This design was run with a modified .lib file in place of the original IHP SG13G2 PDK's. Gate delays, capacitances and power were changed (see the excerpt below), so these are not the results of the original IHP SG13G2. The PDK's .lef, .gds and wire RC files are unchanged.

File: src/rtl/mux4_rr_arbiter.sv
// -----------------------------------------------------------------------------
// mux4_rr_arbiter
//
// Round-robin arbiter and sequencer in front of a shared 4:1 single-bit mux.
// One requester at a time is granted. While it holds its request, the
// selected input bit is sampled into a registered output, up to HOLD_MAX
// samples per grant. After each grant a dead gap of GAP_CYCLES cycles lets
// the mux settle before the select lines can move again.
//
// Parameters
//   HOLD_MAX    maximum samples per grant (1..15)
//   GAP_CYCLES  dead cycles after a grant, before re-arbitration (0..7)
//
// Ports
//   clk        in   rising-edge clock
//   rst        in   synchronous, active-high reset
//   req[3:0]   in   per-requester request, bit i <-> mux input i
//   in[3:0]    in   data bits, bit i feeds mux input i
//   s0, s1     out  mux select lines (sel[0], sel[1]), registered
//   gnt[3:0]   out  one-hot grant, zero when no grant is active
//   out        out  registered sample of in[sel]
//   out_valid  out  out was sampled at the last edge
//   busy       out  arbiter is in GRANT or GAP
// -----------------------------------------------------------------------------
module mux4_rr_arbiter #(
    parameter int HOLD_MAX   = 4,
    parameter int GAP_CYCLES = 1
) (
    input  logic       clk,
    input  logic       rst,
    input  logic [3:0] req,
    input  logic [3:0] in,
    output logic       s0,
    output logic       s1,
    output logic [3:0] gnt,
    output logic       out,
    output logic       out_valid,
    output logic       busy
);

    typedef enum logic [1:0] {
        ST_IDLE  = 2'd0,
        ST_GRANT = 2'd1,
        ST_GAP   = 2'd2
    } state_t;

    localparam logic [3:0] HOLD_MAX_C = 4'(HOLD_MAX);
    localparam bit         HAS_GAP    = (GAP_CYCLES > 0);
    localparam logic [2:0] GAP_LOAD   = HAS_GAP ? 3'(GAP_CYCLES - 1) : 3'd0;

    state_t     state_q, state_d;
    logic [1:0] sel_q, sel_d;
    logic [1:0] ptr_q, ptr_d;
    logic [3:0] cnt_q, cnt_d;
    logic [2:0] gcnt_q, gcnt_d;
    logic [3:0] gnt_q, gnt_d;
    logic       out_q, out_d;
    logic       out_valid_q, out_valid_d;
    logic       busy_q, busy_d;

    logic [1:0] winner;
    logic       grant_end;

    // Round-robin pick: search ptr+1, ptr+2, ptr+3, ptr. Walking the offsets
    // from farthest to nearest lets the nearest set bit overwrite the rest,
    // so the just-served requester ends up with the lowest priority.
    function automatic logic [1:0] rr_pick(input logic [3:0] r, input logic [1:0] p);
        logic [1:0] idx;
        rr_pick = p;
        for (int k = 4; k >= 1; k--) begin
            idx = p + 2'(k);
            if (r[idx]) begin
                rr_pick = idx;
            end
        end
    endfunction

    always_comb begin
        // NOTE: every signal gets a default before the case so no path
        // leaves one unassigned and no latch is inferred.
        state_d     = state_q;
        sel_d       = sel_q;
        ptr_d       = ptr_q;
        cnt_d       = cnt_q;
        gcnt_d      = gcnt_q;
        gnt_d       = gnt_q;
        out_d       = out_q;
        out_valid_d = out_valid_q;
        winner      = rr_pick(req, ptr_q);
        grant_end   = 1'b0;

        case (state_q)
            ST_IDLE: begin
                // No sample is taken at an arbitration edge.
                out_valid_d = 1'b0;
                if (req != 4'b0000) begin
                    sel_d   = winner;
                    ptr_d   = winner;
                    gnt_d   = 4'b0001 << winner;
                    cnt_d   = 4'd0;
                    state_d = ST_GRANT;
                end
            end

            ST_GRANT: begin
                if (req[sel_q]) begin
                    out_d       = in[sel_q];
                    out_valid_d = 1'b1;
                    cnt_d       = cnt_q + 4'd1;
                    // The last allowed sample closes the grant at the same edge.
                    if ((cnt_q + 4'd1) == HOLD_MAX_C) begin
                        grant_end = 1'b1;
                    end
                end else begin
                    // Requester released early: no sample, out keeps its value.
                    out_valid_d = 1'b0;
                    grant_end   = 1'b1;
                end

                if (grant_end) begin
                    gnt_d = 4'b0000;
                    if (HAS_GAP) begin
                        state_d = ST_GAP;
                        gcnt_d  = GAP_LOAD;
                    end else begin
                        state_d = ST_IDLE;
                    end
                end
            end

            ST_GAP: begin
                out_valid_d = 1'b0;
                gnt_d       = 4'b0000;
                if (gcnt_q == 3'd0) begin
                    state_d = ST_IDLE;
                end else begin
                    gcnt_d = gcnt_q - 3'd1;
                end
            end

            default: begin
                state_d = ST_IDLE;
                gnt_d   = 4'b0000;
            end
        endcase

        // busy is registered from the next state so it lines up with state_q.
        busy_d = (state_d != ST_IDLE);
    end

    // NOTE: sequential state uses non-blocking assignments so every flop
    // samples the pre-edge values, independent of statement order.
    always_ff @(posedge clk) begin
        // NOTE: every register here is a small control flop, so all of them
        // are reset; reset wins over any in-flight grant or gap.
        if (rst) begin
            state_q     <= ST_IDLE;
            sel_q       <= 2'd0;
            ptr_q       <= 2'd3;
            cnt_q       <= 4'd0;
            gcnt_q      <= 3'd0;
            gnt_q       <= 4'b0000;
            out_q       <= 1'b0;
            out_valid_q <= 1'b0;
            busy_q      <= 1'b0;
        end else begin
            state_q     <= state_d;
            sel_q       <= sel_d;
            ptr_q       <= ptr_d;
            cnt_q       <= cnt_d;
            gcnt_q      <= gcnt_d;
            gnt_q       <= gnt_d;
            out_q       <= out_d;
            out_valid_q <= out_valid_d;
            busy_q      <= busy_d;
        end
    end

    assign s0        = sel_q[0];
    assign s1        = sel_q[1];
    assign gnt       = gnt_q;
    assign out       = out_q;
    assign out_valid = out_valid_q;
    assign busy      = busy_q;

endmodule

File: config.mk
export PLATFORM = ihp-sg13g2
export DESIGN_NAME = mux4_rr_arbiter
export DESIGN_NICKNAME = d
export VERILOG_FILES = /design/src/rtl/mux4_rr_arbiter.sv
export SDC_FILE = /design/constraint.sdc
export NUM_CORES = 1
export LEC_CHECK = 0
export BUFFER_PORTS_ARGS = -buffer_cell sg13g2_buf_2
export CELL_PAD_IN_SITES_DETAIL_PLACEMENT = 1
export CELL_PAD_IN_SITES_GLOBAL_PLACEMENT = 2
export CORE_MARGIN = 24
export CORE_UTILIZATION = 37
export DETAILED_ROUTE_END_ITERATION = 12
export GPL_ROUTABILITY_DRIVEN = 0
export LIB_FILES = /design/modified/sg13g2_stdcell_typ_1p20V_25C.lib
export PLACE_DENSITY = 0.91
export SLEW_MARGIN = 20
export SYNTH_ARGS = -nofsm -noshare
export SYNTH_HDL_FRONTEND = slang
export SYNTH_SLANG_ARGS = --single-unit
File: constraint.sdc
create_clock -name clk -period 1.5 [get_ports clk]
set_input_delay 0.15 -clock clk [delete_from_list [all_inputs] [get_ports clk]]
set_output_delay 0.15 -clock clk [all_outputs]
set_load 0.005 [all_outputs]
File: ihp-sg13g2_excerpts/config.mk
# Some lines of ihp-sg13g2/config.mk
# The design's config.mk overrides what is set with ?=.
export DONT_USE_CELLS += \
sg13g2_lgcp_1 \
sg13g2_sighold \
sg13g2_slgcp_1 \
sg13g2_dfrbp_2
export MIN_ROUTING_LAYER    ?= Metal2
export MAX_ROUTING_LAYER    ?= Metal5
File: ihp-sg13g2_excerpts/tech.lef
# Some lines of ihp-sg13g2/lef/sg13g2_tech.lef
LAYER Metal1
  TYPE ROUTING ;
  DIRECTION HORIZONTAL ;
  PITCH 0.42 ;
  WIDTH 0.16 ;
END Metal1
LAYER Metal2
  TYPE ROUTING ;
  DIRECTION VERTICAL ;
  PITCH 0.48 ;
  WIDTH 0.20 ;
END Metal2
LAYER Metal3
  TYPE ROUTING ;
  DIRECTION HORIZONTAL ;
  PITCH 0.42 ;
  WIDTH 0.20 ;
END Metal3
LAYER Metal4
  TYPE ROUTING ;
  DIRECTION VERTICAL ;
  PITCH 0.48 ;
  WIDTH 0.20 ;
END Metal4
LAYER Metal5
  TYPE ROUTING ;
  DIRECTION HORIZONTAL ;
  PITCH 0.42 ;
  WIDTH 0.20 ;
END Metal5
# Some lines of ihp-sg13g2/lef/sg13g2_stdcell.lef
SITE CoreSite
  CLASS CORE ;
  SIZE 0.48 BY 3.78 ;
END CoreSite
File: ihp-sg13g2_excerpts/setRC.tcl
# Some lines of ihp-sg13g2/setRC.tcl
# kohm/um and pF/um, for estimates until the routed wires are extracted.
set_layer_rc -layer Metal2 -resistance 2.53519E-03 -capacitance 1.69121E-04
set_layer_rc -layer Metal3 -resistance 1.54329E-03 -capacitance 1.82832E-04
set_layer_rc -layer Metal4 -resistance 6.31424E-04 -capacitance 1.66454E-04
set_layer_rc -layer Metal5 -resistance 6.84051E-04 -capacitance 8.57431E-05
set_wire_rc -signal -resistance 2.07259E-03 -capacitance 1.73072E-04
set_wire_rc -clock -resistance 2.48603E-03 -capacitance 1.44812E-04
File: ihp-sg13g2_excerpts/modified/cells.lib
/* Modified .lib (not the original IHP SG13G2 values) */
/* An excerpt, not the whole library; the values are the modified ones that the flow read. Cells:
   for some kinds of gate, the type with the most instances after synthesis (run 1). It also covers
   part of the worst setup path after layout (run 1). Delay tables are given for some arcs of that
   path, cut to the rows and columns near its slews and loads. Of an arc's conditions, only those
   that set its delay on the path are kept. Further tables are examples, with their first few index
   points only. Other cells, attributes and tables are omitted. */
/* /design/modified/sg13g2_stdcell_typ_1p20V_25C.lib (modified) */
library (sg13g2_stdcell_typ_1p20V_25C) {
  delay_model : table_lookup;
  capacitive_load_unit (1,pf);
  leakage_power_unit : "1pW";
  time_unit : "1ns";
  voltage_unit : "1V";
  input_threshold_pct_fall : 50;
  input_threshold_pct_rise : 50;
  nom_voltage : 1.2;
  output_threshold_pct_fall : 50;
  output_threshold_pct_rise : 50;
  slew_lower_threshold_pct_fall : 20;
  slew_lower_threshold_pct_rise : 20;
  slew_upper_threshold_pct_fall : 80;
  slew_upper_threshold_pct_rise : 80;
  power_lut_template (POWER_7x7ds1) {
    variable_1 : input_transition_time;
    variable_2 : total_output_net_capacitance;
  }
  lu_table_template (TIMING_DELAY_7x7ds1) {
    variable_1 : input_net_transition;
    variable_2 : total_output_net_capacitance;
  }
  power_lut_template (passive_POWER_7x1ds1) {
    variable_1 : input_transition_time;
  }
  cell (sg13g2_a21o_1) {
    area : 12.7008;
    pin (X) {
      direction : "output";
      function : "((A1*A2)+B1)";
      timing () {
        related_pin : "A2";
        timing_sense : positive_unate;
        timing_type : combinational;
        when : "!B1";
        cell_fall (TIMING_DELAY_7x7ds1) {
          index_1 ("0.174, 0.3294");
          index_2 ("0.001, 0.0234, 0.039");
          values ( \
            "0.18887, 0.270682, 0.315473", \
            "0.228792, 0.314351, 0.359653" \
          );
        }
      }
    }
    pin (A1) {
      direction : "input";
      capacitance : 0.00320674;
      rise_capacitance : 0.00319778;
      fall_capacitance : 0.00321572;
    }
    pin (A2) {
      direction : "input";
      capacitance : 0.00331266;
      rise_capacitance : 0.00336464;
      fall_capacitance : 0.00326067;
    }
    pin (B1) {
      direction : "input";
      capacitance : 0.00310532;
      rise_capacitance : 0.00318123;
      fall_capacitance : 0.00302943;
    }
  }
  cell (sg13g2_a21oi_1) {
    area : 9.072;
    cell_leakage_power : 207.203;
    pin (Y) {
      direction : "output";
      function : "!((A1*A2)+B1)";
    }
    pin (A1) {
      direction : "input";
      capacitance : 0.00355643;
      rise_capacitance : 0.00352339;
      fall_capacitance : 0.00358947;
    }
    pin (A2) {
      direction : "input";
      capacitance : 0.0035984;
      rise_capacitance : 0.00365307;
      fall_capacitance : 0.00354373;
    }
    pin (B1) {
      direction : "input";
      capacitance : 0.00339638;
      rise_capacitance : 0.00347958;
      fall_capacitance : 0.00331319;
    }
  }
  cell (sg13g2_and3_1) {
    area : 12.7008;
    cell_leakage_power : 164.261;
    pin (X) {
      direction : "output";
      function : "(A*B*C)";
      timing () {
        related_pin : "A";
        timing_sense : positive_unate;
        timing_type : combinational;
        cell_rise (TIMING_DELAY_7x7ds1) {
          index_1 ("0.0186, 0.0966");
          index_2 ("0.001, 0.0234");
          values ( \
            "0.0656273, 0.120821", \
            "0.088841, 0.144407" \
          );
        }
      }
    }
    pin (A) {
      direction : "input";
      capacitance : 0.00245965;
      rise_capacitance : 0.00245274;
      fall_capacitance : 0.00246655;
    }
    pin (B) {
      direction : "input";
      capacitance : 0.00243898;
      rise_capacitance : 0.00247983;
      fall_capacitance : 0.00239812;
    }
    pin (C) {
      direction : "input";
      capacitance : 0.00244681;
      rise_capacitance : 0.00249931;
      fall_capacitance : 0.0023943;
    }
  }
  cell (sg13g2_buf_1) {
    area : 7.2576;
    cell_leakage_power : 187.539;
    pin (X) {
      direction : "output";
      function : "A";
      timing () {
        related_pin : "A";
        timing_sense : positive_unate;
        timing_type : combinational;
        cell_rise (TIMING_DELAY_7x7ds1) {
          index_1 ("0.0186, 0.0966");
          index_2 ("0.001, 0.0234");
          values ( \
            "0.0372757, 0.0864863", \
            "0.0622307, 0.111921" \
          );
        }
      }
    }
    pin (A) {
      direction : "input";
      capacitance : 0.00301031;
      rise_capacitance : 0.00304933;
      fall_capacitance : 0.00297129;
    }
  }
  cell (sg13g2_dfrbpq_1) {
    area : 48.9888;
    cell_leakage_power : 944.455;
    pin (Q) {
      direction : "output";
      function : "IQ";
      timing () {
        related_pin : "CLK";
        timing_sense : non_unate;
        timing_type : rising_edge;
        cell_rise (TIMING_DELAY_7x7ds1) {
          index_1 ("0.0186, 0.0966");
          index_2 ("0.0234, 0.039");
          values ( \
            "0.274729, 0.328441", \
            "0.32203, 0.375886" \
          );
        }
      }
    }
    pin (CLK) {
      direction : "input";
      capacitance : 0.00304665;
      rise_capacitance : 0.00326629;
      fall_capacitance : 0.0027904;
      internal_power () {
        rise_power (passive_POWER_7x1ds1) {
          index_1 ("0.0186, 0.0966, 0.174");
          values ( \
            "0.0151341, 0.0146049, 0.0146411" \
          );
        }
      }
    }
    pin (D) {
      direction : "input";
      capacitance : 0.00156158;
      rise_capacitance : 0.00155048;
      fall_capacitance : 0.00157269;
    }
    pin (RESET_B) {
      direction : "input";
      capacitance : 0.00559533;
      rise_capacitance : 0.00560625;
      fall_capacitance : 0.00558622;
    }
    ff (IQ,IQN) {
      clear : "RESET_B'";
      clocked_on : "CLK";
      next_state : "D";
    }
  }
  cell (sg13g2_inv_1) {
    area : 5.4432;
    cell_leakage_power : 137.977;
    pin (Y) {
      direction : "output";
      function : "!(A)";
      timing () {
        related_pin : "A";
        timing_sense : negative_unate;
        timing_type : combinational;
        cell_rise (TIMING_DELAY_7x7ds1) {
          index_1 ("0.0186, 0.0966");
          index_2 ("0.001, 0.0234, 0.039");
          values ( \
            "0.0164518, 0.0679175, 0.10251", \
            "0.0318667, 0.101903, 0.137874" \
          );
        }
      }
    }
    pin (A) {
      direction : "input";
      capacitance : 0.00326889;
      rise_capacitance : 0.00332789;
      fall_capacitance : 0.00320991;
    }
  }
  cell (sg13g2_mux2_1) {
    area : 18.144;
    cell_leakage_power : 475.434;
    pin (X) {
      direction : "output";
      function : "(!S*A0)+(S*A1)";
      timing () {
        related_pin : "S";
        timing_sense : negative_unate;
        timing_type : combinational;
        when : "(A0 * !A1)";
        cell_fall (TIMING_DELAY_7x7ds1) {
          index_1 ("0.0186, 0.0966, 0.174");
          index_2 ("0.001, 0.0234");
          values ( \
            "0.144151, 0.212871", \
            "0.178872, 0.247517", \
            "0.200997, 0.269519" \
          );
        }
      }
      internal_power () {
        related_pin : "S";
        rise_power (POWER_7x7ds1) {
          index_1 ("0.0186, 0.0966");
          index_2 ("0.001, 0.0234");
          values ( \
            "0.0137059, 0.0142806", \
            "0.013568, 0.0141136" \
          );
        }
      }
    }
    pin (A0) {
      direction : "input";
      capacitance : 0.00305861;
      rise_capacitance : 0.00310531;
      fall_capacitance : 0.00301189;
    }
    pin (A1) {
      direction : "input";
      capacitance : 0.00317307;
      rise_capacitance : 0.00321959;
      fall_capacitance : 0.00312655;
    }
    pin (S) {
      direction : "input";
      capacitance : 0.00555534;
      rise_capacitance : 0.00560625;
      fall_capacitance : 0.00550443;
    }
  }
  cell (sg13g2_mux2_2) {
    area : 19.9584;
    pin (X) {
      direction : "output";
      function : "(!S*A0)+(S*A1)";
      timing () {
        related_pin : "S";
        timing_sense : positive_unate;
        timing_type : combinational;
        when : "(!A0 * A1)";
        cell_rise (TIMING_DELAY_7x7ds1) {
          index_1 ("0.174, 0.3294");
          index_2 ("0.001, 0.0468, 0.078");
          values ( \
            "0.158864, 0.241759, 0.287775", \
            "0.199613, 0.286277, 0.332162" \
          );
        }
      }
    }
    pin (A0) {
      direction : "input";
      capacitance : 0.00304929;
      rise_capacitance : 0.00309271;
      fall_capacitance : 0.00300586;
    }
    pin (A1) {
      direction : "input";
      capacitance : 0.0031628;
      rise_capacitance : 0.00320637;
      fall_capacitance : 0.00311923;
    }
    pin (S) {
      direction : "input";
      capacitance : 0.0055464;
      rise_capacitance : 0.00559746;
      fall_capacitance : 0.00549533;
    }
  }
  cell (sg13g2_nand2_1) {
    area : 7.2576;
    cell_leakage_power : 105.619;
    pin (Y) {
      direction : "output";
      function : "!(A*B)";
    }
    pin (A) {
      direction : "input";
      capacitance : 0.00308795;
      rise_capacitance : 0.00313257;
      fall_capacitance : 0.00304332;
    }
    pin (B) {
      direction : "input";
      capacitance : 0.00318659;
      rise_capacitance : 0.00331275;
      fall_capacitance : 0.00306041;
    }
  }
  cell (sg13g2_nand3_1) {
    area : 9.072;
    pin (Y) {
      direction : "output";
      function : "!(A*B*C)";
      timing () {
        related_pin : "C";
        timing_sense : negative_unate;
        timing_type : combinational;
        cell_fall (TIMING_DELAY_7x7ds1) {
          index_1 ("0.0186, 0.0966");
          index_2 ("0.001, 0.0234, 0.039");
          values ( \
            "0.0560081, 0.188663, 0.279734", \
            "0.081235, 0.219288, 0.310847" \
          );
        }
      }
    }
    pin (A) {
      direction : "input";
      capacitance : 0.00308135;
      rise_capacitance : 0.00311984;
      fall_capacitance : 0.00304287;
    }
    pin (B) {
      direction : "input";
      capacitance : 0.00322015;
      rise_capacitance : 0.00333295;
      fall_capacitance : 0.00310735;
    }
    pin (C) {
      direction : "input";
      capacitance : 0.00318771;
      rise_capacitance : 0.00331727;
      fall_capacitance : 0.00305816;
    }
  }
  cell (sg13g2_nor2_1) {
    area : 7.2576;
    cell_leakage_power : 131.019;
    pin (Y) {
      direction : "output";
      function : "!(A+B)";
      timing () {
        related_pin : "B";
        timing_sense : negative_unate;
        timing_type : combinational;
        cell_rise (TIMING_DELAY_7x7ds1) {
          index_1 ("0.0186, 0.0966");
          index_2 ("0.001, 0.0234");
          values ( \
            "0.036507, 0.172921", \
            "0.0600678, 0.209284" \
          );
        }
      }
      internal_power () {
        related_pin : "B";
        rise_power (POWER_7x7ds1) {
          index_1 ("0.0186, 0.0966, 0.174");
          index_2 ("0.001, 0.0234");
          values ( \
            "0.00315613, 0.00374646", \
            "0.00303827, 0.00338857", \
            "0.00325599, 0.00335732" \
          );
        }
      }
    }
    pin (A) {
      direction : "input";
      capacitance : 0.00276702;
      rise_capacitance : 0.00274108;
      fall_capacitance : 0.00279295;
    }
    pin (B) {
      direction : "input";
      capacitance : 0.00265634;
      rise_capacitance : 0.00272342;
      fall_capacitance : 0.00258926;
    }
  }
  cell (sg13g2_o21ai_1) {
    area : 9.072;
    cell_leakage_power : 196.292;
    pin (Y) {
      direction : "output";
      function : "!((A1+A2)*B1)";
      timing () {
        related_pin : "A1";
        timing_sense : negative_unate;
        timing_type : combinational;
        cell_rise (TIMING_DELAY_7x7ds1) {
          index_1 ("0.0186, 0.0966");
          index_2 ("0.001, 0.0234");
          values ( \
            "0.0621626, 0.207973", \
            "0.0886739, 0.23811" \
          );
        }
      }
    }
    pin (A1) {
      direction : "input";
      capacitance : 0.00354013;
      rise_capacitance : 0.00363739;
      fall_capacitance : 0.00344287;
    }
    pin (A2) {
      direction : "input";
      capacitance : 0.00350763;
      rise_capacitance : 0.00370392;
      fall_capacitance : 0.00331134;
    }
    pin (B1) {
      direction : "input";
      capacitance : 0.00337011;
      rise_capacitance : 0.0034646;
      fall_capacitance : 0.00327562;
    }
  }
  cell (sg13g2_or2_1) {
    area : 9.072;
    cell_leakage_power : 205.662;
    pin (X) {
      direction : "output";
      function : "(A+B)";
      timing () {
        related_pin : "A";
        timing_sense : positive_unate;
        timing_type : combinational;
        cell_rise (TIMING_DELAY_7x7ds1) {
          index_1 ("0.0186, 0.0966, 0.174");
          index_2 ("0.001, 0.0234");
          values ( \
            "0.0552394, 0.119894", \
            "0.0916598, 0.156827", \
            "0.115147, 0.181167" \
          );
        }
      }
    }
    pin (A) {
      direction : "input";
      capacitance : 0.00320937;
      rise_capacitance : 0.00319709;
      fall_capacitance : 0.00322165;
    }
    pin (B) {
      direction : "input";
      capacitance : 0.00298626;
      rise_capacitance : 0.00305365;
      fall_capacitance : 0.00291885;
    }
  }
  cell (sg13g2_tiehi) {
    area : 7.2576;
    cell_leakage_power : 97.551;
    pin (L_HI) {
      direction : "output";
      function : "1";
    }
  }
  cell (sg13g2_xnor2_1) {
    area : 14.5152;
    cell_leakage_power : 270.726;
    pin (Y) {
      direction : "output";
      function : "!(A^B)";
      timing () {
        related_pin : "A";
        timing_sense : non_unate;
        timing_type : combinational;
        cell_rise (TIMING_DELAY_7x7ds1) {
          index_1 ("0.0186, 0.0966, 0.174");
          index_2 ("0.001, 0.0234, 0.039");
          values ( \
            "0.0467806, 0.160317, 0.237658", \
            "0.0704665, 0.187981, 0.265636", \
            "0.0851806, 0.211876, 0.290201" \
          );
        }
      }
    }
    pin (A) {
      direction : "input";
      capacitance : 0.00550935;
      rise_capacitance : 0.00554188;
      fall_capacitance : 0.00547683;
    }
    pin (B) {
      direction : "input";
      capacitance : 0.00498654;
      rise_capacitance : 0.00500742;
      fall_capacitance : 0.00496567;
    }
  }
}
# results with the modified .lib
# Use of the excerpt's cells after synthesis (run 1)
[synth_cells_by_type]
columns = ["cell_type", "n", "area_um2"]
rows = [
  ["dfrbpq_1", 20, 979.8],
  ["nor2_1", 14, 101.6],
  ["nand2_1", 13, 94.3],
  ["a21oi_1", 10, 90.7],
  ["o21ai_1", 10, 90.7],
  ["mux2_1", 6, 108.9],
  ["a21o_1", 5, 63.5],
  ["nand3_1", 5, 45.4],
  ["inv_1", 4, 21.8],
  ["mux2_2", 2, 39.9],
  ["and3_1", 2, 25.4],
  ["or2_1", 2, 18.1],
  ["xnor2_1", 1, 14.5],
  ["buf_1", 1, 7.3],
  ["tiehi", 1, 7.3],
  ["other types (12)", 26, 290.3],
  ["all cells", 122, 1999.5],
]

# Cell delays on the worst setup path of the routed design (run 1)
# Loads are pin plus wire capacitance. Wire resistance can move a delay away from a plain table lookup.
[layout_path_start]
path_type = "register -> register"
launch_clock_arrival_ns = 0.1446
[layout_arcs]
columns = ["cell_type", "arc", "edges", "input_wire_delay_ns", "in_slew_ns", "output_load_pF", "cell_delay_ns"]
rows = [
  ["dfrbpq_1", "CLK->Q", "rise->rise", 0.0000, 0.0334, 0.0362, 0.3275],
  ["mux2_2", "S->X", "rise->rise", 0.0002, 0.1881, 0.0082, 0.1757],
  ["nand3_1", "C->Y", "rise->fall", 0.0001, 0.0401, 0.0242, 0.2018],
  ["a21o_1", "A2->X", "fall->fall", 0.0003, 0.2117, 0.0116, 0.2375],
  ["nor2_1", "B->Y", "fall->rise", 0.0001, 0.0662, 0.0070, 0.0896],
  ["mux2_1", "S->X", "rise->fall", 0.0001, 0.0830, 0.0026, 0.1778],
]
[layout_path_end]
t_arrival_ns = 1.3553
required_ns = 1.4968
setup_slack_ns = 0.1414

# results with the modified .lib
==> results of run 1 <==
## cells by family (layout without fill, tap and decap cells)
kind of cell | count (synthesis) | after routing | share of synthesized area (%)
other | 1 | 20 | 0.3630
buffers and inverters | 5 | 29 | 1.452
flip-flops | 20 | 20 | 49.00
XOR/XNOR | 1 | 1 | 0.7260
multiplexers | 9 | 9 | 9.347
AND/OR/NAND/NOR | 60 | 60 | 26.13
AO/OA/AOI/OAI | 26 | 26 | 12.98
## final cells by class
| cell class | count | area [sq um] | area share [%] |
|---|---|---|---|
| multi-input combinational | 96 | 983.4 | 41.31 |
| sequential | 20 | 979.8 | 41.16 |
| tie | 20 | 145.2 | 6.098 |
| clock buffer | 5 | 72.58 | 3.049 |
| timing repair buffer | 20 | 177.8 | 7.470 |
| inverter | 4 | 21.77 | 0.9146 |
## state kept, by name, summed over array words and instances (netlist names)
name	flops
out_valid	1
state_q	2
busy	1
ptr_q	2
out	1
cnt_q	4
gnt	4
gcnt_q	3
sel_q	2
## power groups by stage
stage          logic (mW)  registers (mW)  clock network (mW)
3_5_place_dp        0.255            1.12                   0
3_3_place_gp        0.249            1.11                   0
4_1_cts             0.256            1.11               0.300
5_1_grt             0.284            1.11               0.323
6_report            0.253            1.11               0.291
2_1_floorplan       0.179            1.11                   0
## layout by cell type (no fill, tap or decap)
cell type / instances
o21ai_1: 10
inv_1: 4
nand2b_1: 5
and2_2: 1
nor3_1: 2
nor2b_2: 1
and2_1: 2
and3_1: 2
xnor2_1: 1
buf_4: 5
mux2_1: 6
mux2_2: 2
nand2_1: 13
nor2b_1: 8
nor4_1: 1
nand3_1: 5
nand4_1: 2
tiehi: 20
or2_1: 2
mux4_1: 1
and4_1: 1
nand3b_1: 1
a21oi_1: 10
a21oi_2: 1
buf_1: 2
a21o_1: 5
dfrbpq_1: 20
buf_2: 18
nor2_1: 14
## layer usage
metal,track usage [%],up-vias
Metal4,0,0
Metal2,10.20,399
Metal5,0,-
Metal3,6.424,11
Metal1,-,503
## critical path: cells and delay by family, from the launching register on
| family | cells | cell delay [ps] |
|---|---|---|
| AO/OA/AOI/OAI | 1 | 240 |
| flip-flops | 1 | 330 |
| multiplexers | 2 | 360 |
| AND/OR/NAND/NOR | 2 | 290 |
## worst max path at each step
| stage | endpoint | slack (ps) | from |
|---|---|---|---|
| finish | cnt_q[3] | 140 | sel_q[0] |
| global route | cnt_q[3] | 50 | sel_q[0] |
| CTS | cnt_q[3] | 160 | sel_q[0] |
| detailed placement | cnt_q[3] | 180 | sel_q[0] |
| global placement | cnt_q[3] | 230 | sel_q[0] |
| floorplan | cnt_q[3] | 260 | sel_q[0] |
==> impl_metrics.toml, run 1 <==
[status]
status = "finished clean"

[sta]
fin_skew_ps = 4.229
hold_viol = 0
worst-slew-pin-transition_ps = 304.9
drv_fanout = 0
post-route-period-util_pct = 90.57
finalWorstSetupSlack_ps = 141.4
setup_viol = 0
fmaxAchievable_ghz = 0.7361
min_period_ps = 1359
slew_headroom_pct = 87.84
fin_tns_setup_ps = 0
hold_slack_ps = 168.1
slew_violations = 0
rsz0062_at_grt = "false"

[routing]
drt_wl_total_um = 3895
top_layer = "Metal4"
route.metal4.wl_um = 65
drt_iter0_drc = 43
wl_metal3_um = 1652
wl_per_cell_um = 23.61
drt_pass1_iterations = 4
ant_nets = 0
drc = 0
vias_per_cell = 5.533
drt-metal2-wl_um = 2177
vias = 913

[floorplanning]
die_x_um = 121.5
ioPinCount = 19
initial_core_util_pct = 40.01
rows = 18
die_h_um = 121.5
core-area_sq_mm = 0.004997
die-area_sq_mm = 0.01476
n_tap_cell = 0

[placed_design]
dp_hpwl_um = 3143
placed_area_sq_mm = 0.002308
io_buffers = 18
dp.cells = 160
place_ws_ps = 183.6

[finish]
layout.cells.non_filler = 165
fin_util_pct = 47.64
fin_nets = 177
antenna_cells = 0
syn2layout_area_growth_pct = 19.06
fill_cells = 357
design_area_sq_mm = 0.002380
drive_above_1_share_pct = 16.97

[critical_path]
crit_path_end_kind = "flop"
rrSetupSlack_ps = 140
worstReg2RegEnd = "cnt_q[3]"
r2r_cells = 5
worst_ep_required_time_ps = 1500
critPathKind = "flop to flop"
slowest_stage = "dfrbpq_1"
timing.rr.start = "sel_q[0]"
critPathMaxFanout = 5
crit_path_cell_trace = "mux2_2 -> nand3_1 -> a21o_1 -> nor2_1 -> mux2_1"
cp-start-kind = "flop"
cpPeakStageDelay_ps = 330
cp_data_arrival_time_ps = 1360

[grt]
grt-ovfl-total = 0
grt_max_degree = 9
grt_pass1_vias = 1035
grt_use_total_pct = 4.044
antenna_found_initial = 0
grt_first_pass_wirelength_um = 6343

[pwr]
vdd_ir_drop_max_uv = 3007
internal_power_mw = 1.377
switching_power_uw = 273.8
p_clk_share_pct = 17.6
power_mw = 1.652
p_seq_share_pct = 67.1
combPwrFrac_pct = 15.3
power_density_mw_per_mm2 = 693.8
swShare_pct = 16.58
power_leakage_nw = 265.3

[clocking]
htreeDepth = 2
postCtsHoldBufs = 0
cts_tree = "done"
clock_sinks = 20
clockBufferDepth = 2
root_buffer = "buf_4"
cts-resized-gates = 0
worstSkewPairLatency_ps = 140
postCtsSetupRepairBufs = 0
numCtsBuffers = 5
clk_pin_slew_ps = 30

[synth]
synth_commonest_cells = "dfrbpq_1, nor2_1, nand2_1"
synthCells = 122
seq_area_frac_synth_pct = 49.00
synth.avg_cell_area_sq_um = 16.39
synth_warnings = 1
ys_types = 27
synthFlopType = "dfrbpq_1"
synth_seq_cells = 20
yosys.cell_count.top_type = "dfrbpq_1"
yosys.area.top_type = "dfrbpq_1"
synth_area_leaders = "dfrbpq_1, mux2_1, nor2_1, nand2_1, a21oi_1"
synth_top_area_share_pct = 49.00
netlist_area_sq_mm = 0.001999

[flow_run]
maxCapViolCount = 0

[hold_path]
worstHoldEndpoint = "sel_q[1]"
hold_depth = 2
hold_class = "input port to flop"
min_from = "rst"
Power figures use the tool's default switching activity.
==> run 2: changes to the inputs <==
--- a/config.mk
+++ b/config.mk
@@ -6,14 +6,16 @@
 export NUM_CORES = 1
 export LEC_CHECK = 0
 export BUFFER_PORTS_ARGS = -buffer_cell sg13g2_buf_2
+export CAP_MARGIN = 10
 export CELL_PAD_IN_SITES_DETAIL_PLACEMENT = 1
 export CELL_PAD_IN_SITES_GLOBAL_PLACEMENT = 2
-export CORE_MARGIN = 24
+export CORE_MARGIN = 17
 export CORE_UTILIZATION = 37
 export DETAILED_ROUTE_END_ITERATION = 12
 export GPL_ROUTABILITY_DRIVEN = 0
 export LIB_FILES = /design/modified/sg13g2_stdcell_typ_1p20V_25C.lib
 export PLACE_DENSITY = 0.91
+export REMOVE_ABC_BUFFERS = 1
 export SLEW_MARGIN = 20
 export SYNTH_ARGS = -nofsm -noshare
 export SYNTH_HDL_FRONTEND = slang
# results with the modified .lib
==> run 2 against run 1 <==
  * Sequential power about the same
  * Highest routed layer unchanged
  * Clock skew about the same
  * Worst hold slack got worse by 2.0 ps
  * First-iteration DRC count decreased by 26%
  * Die area decreased by 22%
  * Wire length about the same
==> impl_metrics.toml, run 2 (same netlist as run 1, synthesis figures left out) <==
[status]
status = "finished clean"

[sta]
slew_headroom_pct = 87.75
worst-slew-pin-transition_ps = 307.1
drv_fanout = 0
fin_tns_setup_ps = 0
post-route-period-util_pct = 89.73
rsz0062_at_grt = "false"
finalWorstSetupSlack_ps = 154.0
fin_skew_ps = 3.734
fmaxAchievable_ghz = 0.7430
min_period_ps = 1346
hold_viol = 0
setup_viol = 0
slew_violations = 0

[routing]
drt_pass1_iterations = 4
drc = 0
ant_nets = 0
drt_wl_total_um = 3893
vias_per_cell = 5.600
vias = 924
wl_per_cell_um = 23.59
drt_iter0_drc = 32

[critical_path]
slowest_stage = "dfrbpq_1"
critPathKind = "flop to flop"
crit_path_cell_trace = "mux2_2 -> nand3_1 -> a21o_1 -> nor2_1 -> mux2_1"
critPathMaxFanout = 5
r2r_cells = 5
crit_path_end_kind = "flop"
timing.rr.start = "sel_q[0]"
cp-start-kind = "flop"
worst_ep_required_time_ps = 1500
rrSetupSlack_ps = 150
worstReg2RegEnd = "cnt_q[3]"
cp_data_arrival_time_ps = 1340
cpPeakStageDelay_ps = 330

[floorplanning]
initial_core_util_pct = 40.28
core-area_sq_mm = 0.004964
die_x_um = 107.5
die_h_um = 107.5
rows = 18
ioPinCount = 19
die-area_sq_mm = 0.01156
n_tap_cell = 0

[finish]
antenna_cells = 0
fin_nets = 177
drive_above_1_share_pct = 16.97
fill_cells = 367
layout_common_cells = "dfrbpq_1, tiehi, buf_2, nor2_1, nand2_1"
syn2layout_area_growth_pct = 19.06

[clocking]
worstSkewPairLatency_ps = 140
postCtsSetupRepairBufs = 0
cts-resized-gates = 0
numCtsBuffers = 5
clockBufferDepth = 2
root_buffer = "buf_4"
clock_sinks = 20
cts_tree = "done"
clk_pin_slew_ps = 30
postCtsHoldBufs = 0
htreeDepth = 2

[pwr]
p_seq_share_pct = 66.8
p_clk_share_pct = 17.9
swShare_pct = 16.94
power_density_mw_per_mm2 = 696.7
combPwrFrac_pct = 15.3
internal_power_mw = 1.377
vdd_ir_drop_max_uv = 3835
power_leakage_nw = 258.7
switching_power_uw = 280.9

[hold_path]
min_from = "rst"
hold_class = "input port to flop"
worstHoldEndpoint = "sel_q[1]"
hold_depth = 2

[placed_design]
io_buffers = 18
place_ws_ps = 166.5
dp_hpwl_um = 3133

[flow_run]
maxCapViolCount = 0

[grt]
grt-ovfl-total = 0
antenna_found_initial = 0
grt_first_pass_wirelength_um = 6458
grt_use_total_pct = 5.166
grt_max_degree = 9
grt_pass1_vias = 1037
==> run 2: how the worst max path moves through the flow <==
stage	to	slack [ps]	from
finish	cnt_q[3]	150	sel_q[0]
global route	cnt_q[3]	60	sel_q[0]
CTS	cnt_q[3]	160	sel_q[0]
detailed placement	cnt_q[3]	170	sel_q[0]
global placement	cnt_q[3]	230	sel_q[0]
floorplan	cnt_q[3]	260	sel_q[0]
==> run 2: area by class of cell <==
type                            instances  area (sq um)  share of cell area [%]
Tie cell                               20         145.2                   6.098
Sequential cell                        20         979.8                   41.16
Timing Repair Buffer                   20         177.8                   7.470
Multi-Input combinational cell         96         983.4                   41.31
Clock buffer                            5         72.58                   3.049
Inverter                                4         21.77                  0.9146
==> run 2: through the flow <==
| stage | area (sq um) | instances | utilization (%) | hold WS, ps | power (mW) |
|---|---|---|---|---|---|
| 6_report | 2380 | 165 | 47.95 | 166.1 | 1.658 |
| 5_1_grt | 2380 | 165 | 47.95 | 164.2 | 1.723 |
| 4_1_cts | 2380 | 165 | 47.95 | 163.1 | 1.668 |
| 3_5_place_dp | 2308 | 160 | 46.49 | 319.4 | 1.371 |
| 3_3_place_gp | 2308 | 160 | 46.49 | 313.2 | 1.361 |
| 2_1_floorplan | 2130 | 140 | - | 215.7 | 1.286 |
==> run 2: critical path: cells and delay by family, from the launching register on <==
family           cells  cell delay (ps)
AO/OA/AOI/OAI        1              230
flip-flops           1              330
multiplexers         2              360
AND/OR/NAND/NOR      2              280
==> run 2: power groups by stage <==
stage / clock network [mW] / registers, mW / logic, mW
finish: 0.297 / 1.11 / 0.254
global route: 0.330 / 1.11 / 0.281
floorplan: 0 / 1.11 / 0.177
CTS: 0.305 / 1.11 / 0.255
detailed placement: 0 / 1.12 / 0.254
global placement: 0 / 1.11 / 0.248
==> run 2: per-layer routing <==
metal / vias to the layer above / track usage (%) / wire length, um
Metal5: - / 0 / 0
Metal4: 0 / 0 / 31
Metal3: 10 / 7.852 / 1620
Metal2: 411 / 13.50 / 2242
Metal1: 503 / - / -
==> run 3: changes to the inputs <==
--- a/config.mk
+++ b/config.mk
@@ -10,13 +10,12 @@
 export CELL_PAD_IN_SITES_DETAIL_PLACEMENT = 1
 export CELL_PAD_IN_SITES_GLOBAL_PLACEMENT = 2
 export CORE_MARGIN = 17
-export CORE_UTILIZATION = 37
+export CORE_UTILIZATION = 33
 export DETAILED_ROUTE_END_ITERATION = 12
 export GPL_ROUTABILITY_DRIVEN = 0
 export LIB_FILES = /design/modified/sg13g2_stdcell_typ_1p20V_25C.lib
-export PLACE_DENSITY = 0.91
+export PLACE_DENSITY = 0.87
 export REMOVE_ABC_BUFFERS = 1
-export SLEW_MARGIN = 20
 export SYNTH_ARGS = -nofsm -noshare
 export SYNTH_HDL_FRONTEND = slang
 export SYNTH_SLANG_ARGS = --single-unit
==> constraint.sdc (replaced) <==
create_clock -name clk -period 1.16 [get_ports clk]
set_input_delay 0.116 -clock clk [delete_from_list [all_inputs] [get_ports clk]]
set_output_delay 0.116 -clock clk [all_outputs]
set_load 0.005 [all_outputs]
# results with the modified .lib
==> run 3 against run 2 <==
  * Power grew 31%
  * Clock power grew 25%
  * Clock skew is essentially flat
  * Critical endpoint is now busy
  * Via count grew 7.1%
  * Maximum frequency grew 17%
  * Sequential share of layout area shrank 2.3 points
  * Flip-flop and latch count is the same
  * Utilization shrank 4.7 points
  * Critical path type unchanged
  * Largest cell class unchanged
==> impl_metrics.toml, run 3 (same netlist as run 1, synthesis figures left out) <==
[status]
status = "finished clean"

[grt]
grt_pass1_vias = 1023
grt-ovfl-total = 0
antenna_found_initial = 0
grt_max_degree = 9
grt_first_pass_wirelength_um = 6314
grt_use_total_pct = 4.708

[sta]
min_period_ps = 1152
fmaxAchievable_ghz = 0.8678
post-route-period-util_pct = 99.34
rsz0062_at_grt = "true"
setup_viol = 0
worst-slew-pin-transition_ps = 220.9
slew_violations = 0
finalWorstSetupSlack_ps = 7.654
slew_headroom_pct = 91.19
fin_skew_ps = 3.698
hold_viol = 0
drv_fanout = 0
hold_slack_ps = 153.5

[critical_path]
critPathKind = "flop to flop"
worst_ep_required_time_ps = 1140
rrSetupSlack_ps = 8
critPathMaxFanout = 3
cpPeakStageDelay_ps = 240
cp_data_arrival_time_ps = 1140
crit_path_end_kind = "flop"
worstReg2RegEnd = "busy"
timing.rr.start = "sel_q[0]"
cp-start-kind = "flop"
crit_path_frequent_cell = "buf_2"
r2r_cells = 7
crit_path_cell_trace = "mux2_1 -> nand3_1 -> buf_2 -> a21oi_2 -> buf_2 -> nor2_1 -> a21oi_1"
slowest_stage = "dfrbpq_2"
critPathLaunch = "sel_q[0]"

[routing]
wl_per_cell_um = 21.89
drt_wl_total_um = 3984
drc = 0
ant_nets = 0
drt_iter0_drc = 46
vias = 990
drt_pass1_iterations = 4
vias_per_cell = 5.440

[finish]
antenna_cells = 0
seq_area_sq_um = 981.6
multi_input_area_sq_mm = 0.001003
layout.cells.non_filler = 182
layout_common_cells = "tiehi, buf_2, dfrbpq_1, buf_1, nor2_1"
fin_nets = 194
drive_above_1_share_pct = 19.23
fill_cells = 443
syn2layout_area_growth_pct = 26.50

[pwr]
combPwrFrac_pct = 17.3
vdd_ir_drop_max_uv = 4536
power_density_mw_per_mm2 = 859.4
switching_power_uw = 361.2
internal_power_mw = 1.812
power_mw = 2.174
p_seq_share_pct = 65.7
swShare_pct = 16.62
p_clk_share_pct = 17.0
power_leakage_nw = 331.4

[clocking]
root_buffer = "buf_4"
cts_tree = "done"
clk_pin_slew_ps = 30
worstSkewPairLatency_ps = 140
clockBufferDepth = 2
postCtsHoldBufs = 0
clock_sinks = 20
htreeDepth = 2
numCtsBuffers = 5

[placed_design]
dp.cells = 173
place_ws_ps = -32.07
dp_hpwl_um = 3196
io_buffers = 18

[floorplanning]
die-area_sq_mm = 0.01251
n_tap_cell = 0
ioPinCount = 19
core-area_sq_mm = 0.005842
die_x_um = 111.8
rows = 20
initial_core_util_pct = 34.22
die_h_um = 111.8

[hold_path]
hold_depth = 2
hold_class = "input port to flop"
worstHoldEndpoint = "busy"
min_from = "rst"

[flow_run]
maxCapViolCount = 0
run 3: per-stage QoR:
stage | utilization, % | instance area [sq um] | setup TNS (ps)
after floorplan | - | 2130 | -164.2
after global placement | 41.15 | 2404 | 0
after detailed placement | 41.15 | 2404 | -34.22
after CTS | 42.61 | 2489 | 0
after global routing | 43.29 | 2529 | -422.9
final | 43.29 | 2529 | 0
run 3: worst max-delay path, delay by kind of cell (launching register included):
kind | cells | cell delay (ps)
buffers and inverters | 2 | 190
and+or+nand+nor | 2 | 180
AOI/OAI and AO/OA | 2 | 210
muxes | 1 | 160
DFF | 1 | 240
run 3: area by class of cell:
cell class / count / area share (%)
flip-flops and latches: 20 / 38.81
tie cells: 20 / 5.739
inverters: 4 / 0.8608
multi-input cells: 96 / 39.67
repair buffers: 37 / 12.05
clock buffers: 5 / 2.869
run 3: power groups by stage:
stage               sequential (mW)  clock [mW]  combinational [mW]
floorplan                      1.43           0               0.229
global placement               1.43           0               0.350
detailed placement             1.44           0               0.360
CTS                            1.43       0.386               0.364
global route                   1.43       0.412               0.412
finish                         1.43       0.370               0.377
run 3: repair_timing:
item	CTS	global route
gates resized for setup	3	2
setup buffers	0	4
setup endpoints to repair	4	11
pin swaps	1	6
gates cloned	0	0
run 3: how the worst max path moves through the flow:
| stage | endpoint | cells after the start | slack, ps |
|---|---|---|---|
| after floorplan | cnt_q[3] | 5 | -80 |
| after global placement | cnt_q[1] | 6 | 20 |
| after detailed placement | cnt_q[1] | 6 | -30 |
| after CTS | cnt_q[3] | 5 | 3 |
| after global routing | gnt[2] | 6 | -60 |
| final | busy | 7 | 8 |
run 3: layer usage:
metal   vias up  wire length [um]  GRT usage, %
Metal5        -                 0             0
Metal4        0               113             0
Metal3       25              1709         7.398
Metal2      425              2160         12.01
Metal1      540                 -             -
